==> config.mk <==
export PLATFORM = asap7
export DESIGN_NAME = uart_rx
export DESIGN_NICKNAME = d
export VERILOG_FILES = /design/src/rtl/uart_rx.sv
export SDC_FILE = /design/constraint.sdc
export NUM_CORES = 1
export LEC_CHECK = 0
export ABC_CLOCK_PERIOD_IN_PS = 1320
export BUFFER_PORTS_ARGS = -buffer_cell BUFx2_ASAP7_75t_R
export CAP_MARGIN = 25
export CORE_MARGIN = 1.5
export CORE_UTILIZATION = 35
export CORNER = WC
export DETAILED_ROUTE_END_ITERATION = 7
export GPL_TIMING_DRIVEN = 0
export PLACE_DENSITY = 0.65
export SETUP_SLACK_MARGIN = 5.0
export SYNTH_ARGS = -nofsm -noshare
export SYNTH_HDL_FRONTEND = slang
export SYNTH_SLANG_ARGS = --single-unit
==> constraint.sdc <==
# times in ps, capacitances in fF
create_clock -name clk -period 1320 [get_ports clk]
set_clock_uncertainty 10 [all_clocks]
set_input_delay 264 -clock clk [delete_from_list [all_inputs] [get_ports clk]]
set_output_delay 264 -clock clk [all_outputs]
set_load 0.5 [all_outputs]
==> src/rtl/uart_rx.sv <==
// UART receiver: 8N1, LSB first, with 16x oversampling and a 2-of-3 mid-bit vote.
// Each byte is held in rx_data until the consumer acknowledges it.
// Optional parity bit: define UART_RX_PARITY_EN to add the PARITY state,
// the PARITY_ODD parameter and the parity_err output.
module uart_rx #(
    parameter int CLK_FREQ   = 50000000,
    parameter int BAUD_RATE  = 9600,
    parameter int OVERSAMPLE = 16
`ifdef UART_RX_PARITY_EN
    , parameter bit PARITY_ODD = 1'b0
`endif
) (
    input  logic       clk,
    input  logic       rst,
    input  logic       rx,
    input  logic       rx_ack,
    output logic [7:0] rx_data,
    output logic       rx_valid,
    output logic       rx_busy,
    output logic       frame_err,
`ifdef UART_RX_PARITY_EN
    output logic       parity_err,
`endif
    output logic       overrun_err
);

    localparam int DIV    = CLK_FREQ / (BAUD_RATE * OVERSAMPLE);
    localparam int DIV_W  = (DIV > 1) ? $clog2(DIV) : 1;
    localparam int TICK_W = $clog2(OVERSAMPLE);
    localparam int M      = OVERSAMPLE / 2;

    localparam logic [DIV_W-1:0]  DIV_LAST = DIV_W'(DIV - 1);
    localparam logic [TICK_W-1:0] T_SAMP0  = TICK_W'(M - 1);
    localparam logic [TICK_W-1:0] T_SAMP1  = TICK_W'(M);
    localparam logic [TICK_W-1:0] T_DECIDE = TICK_W'(M + 1);
    localparam logic [TICK_W-1:0] T_LAST   = TICK_W'(OVERSAMPLE - 1);

`ifdef UART_RX_PARITY_EN
    typedef enum logic [2:0] {IDLE, START, DATA, PARITY, STOP} state_t;
`else
    typedef enum logic [1:0] {IDLE, START, DATA, STOP} state_t;
`endif

    state_t            state_q, state_d;
    logic              sync1_q, sync2_q, line_prev_q;
    logic [DIV_W-1:0]  div_q, div_d;
    logic [TICK_W-1:0] tick_q, tick_d;
    logic [2:0]        bit_q, bit_d;
    logic [7:0]        shift_q, shift_d;
    logic [1:0]        samp_q, samp_d;
    logic [7:0]        data_q, data_d;
    logic              valid_q, valid_d;
    logic              fe_q, fe_d;
    logic              ov_q, ov_d;
`ifdef UART_RX_PARITY_EN
    logic              par_q, par_d;
    logic              pe_q, pe_d;
`endif

    logic line, tick, maj, decide, bit_end;

    assign line    = sync2_q;
    assign tick    = (div_q == DIV_LAST);
    assign maj     = (samp_q[0] & samp_q[1]) | (samp_q[0] & line) | (samp_q[1] & line);
    assign decide  = tick && (tick_q == T_DECIDE);
    assign bit_end = tick && (tick_q == T_LAST);

    // Two-flop synchronizer for the asynchronous line, idle-high at reset.
    always_ff @(posedge clk or posedge rst) begin
        if (rst) begin
            sync1_q     <= 1'b1;
            sync2_q     <= 1'b1;
            line_prev_q <= 1'b1;
        end else begin
            sync1_q     <= rx;
            sync2_q     <= sync1_q;
            line_prev_q <= sync2_q;
        end
    end

    // State, counters, shift register and output registers.
    always_ff @(posedge clk or posedge rst) begin
        if (rst) begin
            state_q <= IDLE;
            div_q   <= '0;
            tick_q  <= '0;
            bit_q   <= '0;
            shift_q <= '0;
            samp_q  <= '0;
            data_q  <= '0;
            valid_q <= 1'b0;
            fe_q    <= 1'b0;
            ov_q    <= 1'b0;
`ifdef UART_RX_PARITY_EN
            par_q   <= 1'b0;
            pe_q    <= 1'b0;
`endif
        end else begin
            state_q <= state_d;
            div_q   <= div_d;
            tick_q  <= tick_d;
            bit_q   <= bit_d;
            shift_q <= shift_d;
            samp_q  <= samp_d;
            data_q  <= data_d;
            valid_q <= valid_d;
            fe_q    <= fe_d;
            ov_q    <= ov_d;
`ifdef UART_RX_PARITY_EN
            par_q   <= par_d;
            pe_q    <= pe_d;
`endif
        end
    end

    // Next-state logic: tick/sample bookkeeping, then per-state frame decoding.
    always_comb begin
        state_d = state_q;
        div_d   = div_q;
        tick_d  = tick_q;
        bit_d   = bit_q;
        shift_d = shift_q;
        samp_d  = samp_q;
        data_d  = data_q;
        valid_d = valid_q;
        fe_d    = 1'b0;
        ov_d    = 1'b0;
`ifdef UART_RX_PARITY_EN
        par_d   = par_q;
        pe_d    = 1'b0;
`endif

        if (valid_q && rx_ack) begin
            valid_d = 1'b0;
        end

        if (state_q != IDLE) begin
            div_d = tick ? '0 : div_q + DIV_W'(1);
            if (tick) begin
                tick_d = (tick_q == T_LAST) ? '0 : tick_q + TICK_W'(1);
                if (tick_q == T_SAMP0) samp_d[0] = line;
                if (tick_q == T_SAMP1) samp_d[1] = line;
            end
        end

        case (state_q)
            IDLE: begin
                div_d  = '0;
                tick_d = '0;
                if (line_prev_q && !line) begin
                    state_d = START;
                    bit_d   = '0;
                end
            end
            START: begin
                if (decide && maj) begin
                    state_d = IDLE;
                end else if (bit_end) begin
                    state_d = DATA;
                end
            end
            DATA: begin
                if (decide) begin
                    shift_d = {maj, shift_q[7:1]};
                end
                if (bit_end) begin
                    if (bit_q == 3'd7) begin
`ifdef UART_RX_PARITY_EN
                        state_d = PARITY;
`else
                        state_d = STOP;
`endif
                    end else begin
                        bit_d = bit_q + 3'd1;
                    end
                end
            end
`ifdef UART_RX_PARITY_EN
            PARITY: begin
                if (decide) begin
                    par_d = maj;
                end
                if (bit_end) begin
                    state_d = STOP;
                end
            end
`endif
            STOP: begin
                if (decide) begin
                    state_d = IDLE;
                    if (!maj) begin
                        fe_d = 1'b1;
`ifdef UART_RX_PARITY_EN
                    end else if (par_q != ((^shift_q) ^ PARITY_ODD)) begin
                        pe_d = 1'b1;
`endif
                    end else if (!valid_q || rx_ack) begin
                        data_d  = shift_q;
                        valid_d = 1'b1;
                    end else begin
                        ov_d = 1'b1;
                    end
                end
            end
            default: state_d = IDLE;
        endcase
    end

    assign rx_data     = data_q;
    assign rx_valid    = valid_q;
    assign rx_busy     = (state_q != IDLE);
    assign frame_err   = fe_q;
    assign overrun_err = ov_q;
`ifdef UART_RX_PARITY_EN
    assign parity_err  = pe_q;
`endif

endmodule

Yosys cells after proc, flatten, opt, wreduce, memory -nomap -nowiden
Index checks and enable logic that the tools add are counted.

Bits in registers: 42. Input port bits: 4. Memories kept: 0. Logic and storage cells: 87. Latch bits: 0. Bits in read-only memories: 0. Bits in writable memories: 0.

Reduce and logical (&&, ||, !) cells: 20. Div/mod/pow operators: 0. Multiply operators: 0. Add/sub/neg operators: 3. Equality and inequality tests: 15. Shift-type cells: 0. Bitwise gates (word level): 5. Magnitude comparators: 0. Multiplexer cells: 30.

Operators with widths (count): 9-bit two-way mux (3); 4-bit two-way mux (4); 4-bit == test, second input constant (3); 1-bit two-way mux (12); 2-bit two-way mux (6); 2-bit != test, second input constant (5); 9-bit by 1-bit adder with 9-bit output, second input constant (1); 9-bit == test, second input constant (1); 3-bit two-way mux (3); 2-bit case mux with 4 select lines (1); 4-bit AND reduction (2); 2-bit nonzero test (4); 3-bit case mux with 2 select lines (1); 3-bit AND reduction (2); 1-bit logical AND (5); 5-bit AND reduction (1); 4-bit by 1-bit adder with 4-bit output, second input constant (1); 2-bit == test, second input constant (2); 4-bit by 3-bit == test with 1-bit output, second input constant (1); 2-bit AND reduction (2); 3-bit by 1-bit adder with 3-bit output, second input constant (1); 1-bit bitwise AND (3); 3-bit == test, second input constant (1); 3-bit != test, second input constant (1); other kinds (5) (7).

Logic depth before layout (Yosys ltp)
Depth after elaboration: 6. Gate-level depth with buffers: 7. Gate-level depth less buffers: 5.

Worst setup path after synthesis
OpenSTA, ideal clock, no wires.

Path type: input -> register. Start: input rx_ack. End: register data_q[0] (netlist: rx_data[0]). Stages on the path: 5. Arrival time: 484.9 ps. Slack: 785.8 ps. Data required time: 1270.7 ps. Setup time: 39.3 ps. Cells stage by stage: NOR2x1 OR4x1 OR4x2 AND2x2 AOI21x1.

Word-level cells in the longest chain between the ends: 2.

RTL lines: start: declaration (line 16) `input logic rx_ack,`; 1-bit logical OR (line 197) `end else if (!valid_q || rx_ack) begin`; 4-bit AND reduction (no line); end signal: assignment (line 105) `data_q <= data_d;`; end: declaration (line 51) `logic [7:0] data_q, data_d;`.

Every way passes these cells. A chain may end at the register's enable or synchronous reset.

Worst setup path after layout
Start: register state_q[0]. End: output rx_busy.

Word-level cells in the longest chain between the ends: 1.

RTL lines: start: declaration (line 44) `state_t state_q, state_d;`; start signal: assignment (line 99) `state_q <= state_d;`; 2-bit nonzero test (line 211) `assign rx_busy = (state_q != IDLE);`; end: declaration (line 19) `output logic rx_busy,`.

Every way passes these cells.

==> impl_metrics.toml <==
[grt]
global_route_total_overflow = 0
grt_max_degree = 19
grt_use_total = 0.04056
vias_in_the_first_global_route = 1822
global_route_wire_length_before_repair_um = 814

[logic_synthesis]
syn-cell-area_um2 = 30.63
yosysWarnings = 1
simple_gate_fraction_of_synth_area = 0.2680
synth_area_leader_cell = "DFFASRHQNx1_ASAP7_75t_R"
synthAdderAreaFrac = 0.004284
post_synthesis_register_bit_count = 42
post_synthesis_share_of_cell_area_spent_on_xor_and_xnor_gates = 0.02665
synth_cell_type_count = 29
netlist.area_leader.share = 0.5198
synth_top_cells_by_area = "DFFASRHQNx1_ASAP7_75t_R 52%, AOI21x1_ASAP7_75t_R 6.9%, AND2x2_ASAP7_75t_R 5.1%"
ys_dominant_reg_cell = "DFFASRHQNx1_ASAP7_75t_R"
synth-compound-area-share = 0.1152
per_instance_average_area_after_synthesis_um2 = 0.1494
async_reset_ff_frac = 1.000
synth_comb_area_leader = "simple AND/OR/NAND/NOR gates"
postSynthCellCount = 205
synth_sequential_area_ratio = 0.5198

[drt]
detail_route.vias_per_cell = 5.670
totalWireLength_um = 474
m2Wirelength_um = 200
drt-wirelength-per-cell_um = 1.398
num_vias = 1922
wl_m4_um = 24
drc = 0
route.m3.wl_um = 236
drt_iter0_markers = 65
firstDrtPassIters = 4
detail-route-antenna-nets = 0

[clocking]
insertion_delay_ps = 83
numCtsBuffers = 5
tritoncts = "done"
hold_fix_buffer_count_after_cts = 0
clk_transition_reported_paths_ps = 59
ctsRootBufferMaster = "BUFx2_ASAP7_75t_R"
cts_setup_buffers = 0
postCtsResizedCells = 0
max-clock-path-buffers = 2
cts.sinks = 42
cts-htree-levels = 2

[outcome]
run_status = "complete, no violations"

[worst_setup_path]
critical_path_source_type = "flop"
reg2reg_setup_slack_ps = 852
critPathKind = "flop to output pin"
worstSetupEndpointType = "output pin"
req_time_crit_path_ps = 1046
crit_fanout = 10
worstPathArrival_ps = 408

[placement]
gp_routability_congestion = 0.5195
post-place-cells = 331
dp_slack_ps = 731.9
detailed_place_hpwl_um = 369.3
port_buffers = 15
post_dp_cell_area_um2 = 35.98

[die]
core-area_um2 = 85.76
die-height_um = 12.36
boundaryPins = 16
floorplan.die.width_um = 12.36
core.rowCount = 34
start_util = 0.3572
total_die_area_um2 = 152.6

[power_and_ir_drop]
internal-power_mw = 0.03229
comb_power_share = 0.225
pwr_density_cell_nw_per_um2 = 1393
netSwitchingFraction = 0.3592
total_leakage_power_nw = 375.3
share_seq_of_total_power = 0.503
total_power_mw = 0.05097
clkPwrFrac = 0.272
peakVddDrop_mv = 0.6378
power_switching_mw = 0.01831

[cells_and_area]
post_route_cells_drive_above_1_share = 0.2435
stdcell_area_um2 = 36.58
mostFrequentLayoutCells = "42 x DFFASRHQNx1_ASAP7_75t_R, 42 x TIEHIx1_ASAP7_75t_R, 28 x INVx1_ASAP7_75t_R"
post_layout_nonfiller_instances = 339
fill_cells = 426
nNetsFinal = 274
finalCoreUtilization = 0.4266
antenna_diode_instance_count = 0
area.growth.synth_to_final_pct = 19.42

[timing]
setup_viol = 0
worst_hold_slack_ps = 56.08
rsz0062_at_grt = "false"
slew_headroom = 0.5772
final_max_slew_viol_count = 0
min_period_ps = 682.0
worstMarginPinSlew_ps = 135.3
max_clock_freq_mhz = 1466
final_critical_path_setup_slack_ps = 638.0
final_hold_viol_count = 0
min_period_over_period = 0.5167
fin_setup_tns_ps = 0

[flow_run]
maxCapViolations = 0

[worst_hold_path]
worst_hold_path_type = "flop to flop"
final timing paths:
kind / end / start / depth (start not counted)
max: rx_busy / state_q[0] / 4
max in group asynchronous: sync1_q / rst / 3
min reg2reg: line / sync1_q / 1
min: line / sync1_q / 1
max reg2reg: shift_q[5] / div_q[0] / 7
min in group asynchronous: shift_q[6] / rst / 2
critical path, cell delays in order (launching register included):
cell	delay, ps
DFFASRHQNx1_ASAP7_75t_R	95
BUFx2_ASAP7_75t_R	53
NAND2x1_ASAP7_75t_R	68
BUFx2_ASAP7_75t_R	70
BUFx2_ASAP7_75t_R	38
layout make-up:
type	count	area [um^2]	area share
well taps	68	1.983	0.05420
clock inverters	2	0.1604	0.004384
tie cells	42	1.837	0.05022
clock buffers	6	0.4374	0.01196
plain buffers	8	0.7144	0.01953
inverters	29	1.283	0.03507
repair buffers	17	1.560	0.04265
multi-input cells	125	12.68	0.3468
flip-flops and latches	42	15.92	0.4352
power groups by stage:
stage | clock network (mW) | registers [mW] | logic (mW)
after floorplan | 0 | 0.0259 | 0.00981
after global placement | 0 | 0.0263 | 0.0109
after detailed placement | 0 | 0.0263 | 0.0114
after CTS | 0.0142 | 0.0256 | 0.0115
after global routing | 0.0152 | 0.0259 | 0.0122
final | 0.0138 | 0.0256 | 0.0115
synthesized netlist by cell type, drive strengths merged, types with 3 or more instances:
cell type,count
OR4,8
DFFASRHQN,42
OAI21,5
AND5,3
OR3,11
AND2,19
OR2,3
AOI21,18
AO21,6
XNOR2,3
INV,29
NAND2,12
AND4,8
BUF,8
AND3,12
NOR2,8
kinds of logic after synthesis:
kind of cell | count (synthesis)
adder cells (fa/ha/maj) | 1
AND/OR/NAND/NOR | 87
buffers and inverters | 37
flip-flops | 42
other | 1
XOR/XNOR | 5
AO/OA/AOI/OAI | 32
per-layer routing:
metal  up-vias  part of all wire  global-route usage
M2        1066              0.42             0.09034
M6           0                 0                   0
M7           -                 0                   0
M1         768                 -                   -
M4          12             0.051             0.01106
M3          76              0.50             0.08189
M5           0             0.027             0.01463
sequential cells by signal, summed over array words and instances, names as in the netlist, 2 cells and up:
signal and cells:
bit_q 3, div_q 9, rx_data 8, samp_q 2
shift_q 8, state_q 2, tick_q 4
(Power assumes the default switching activity.)
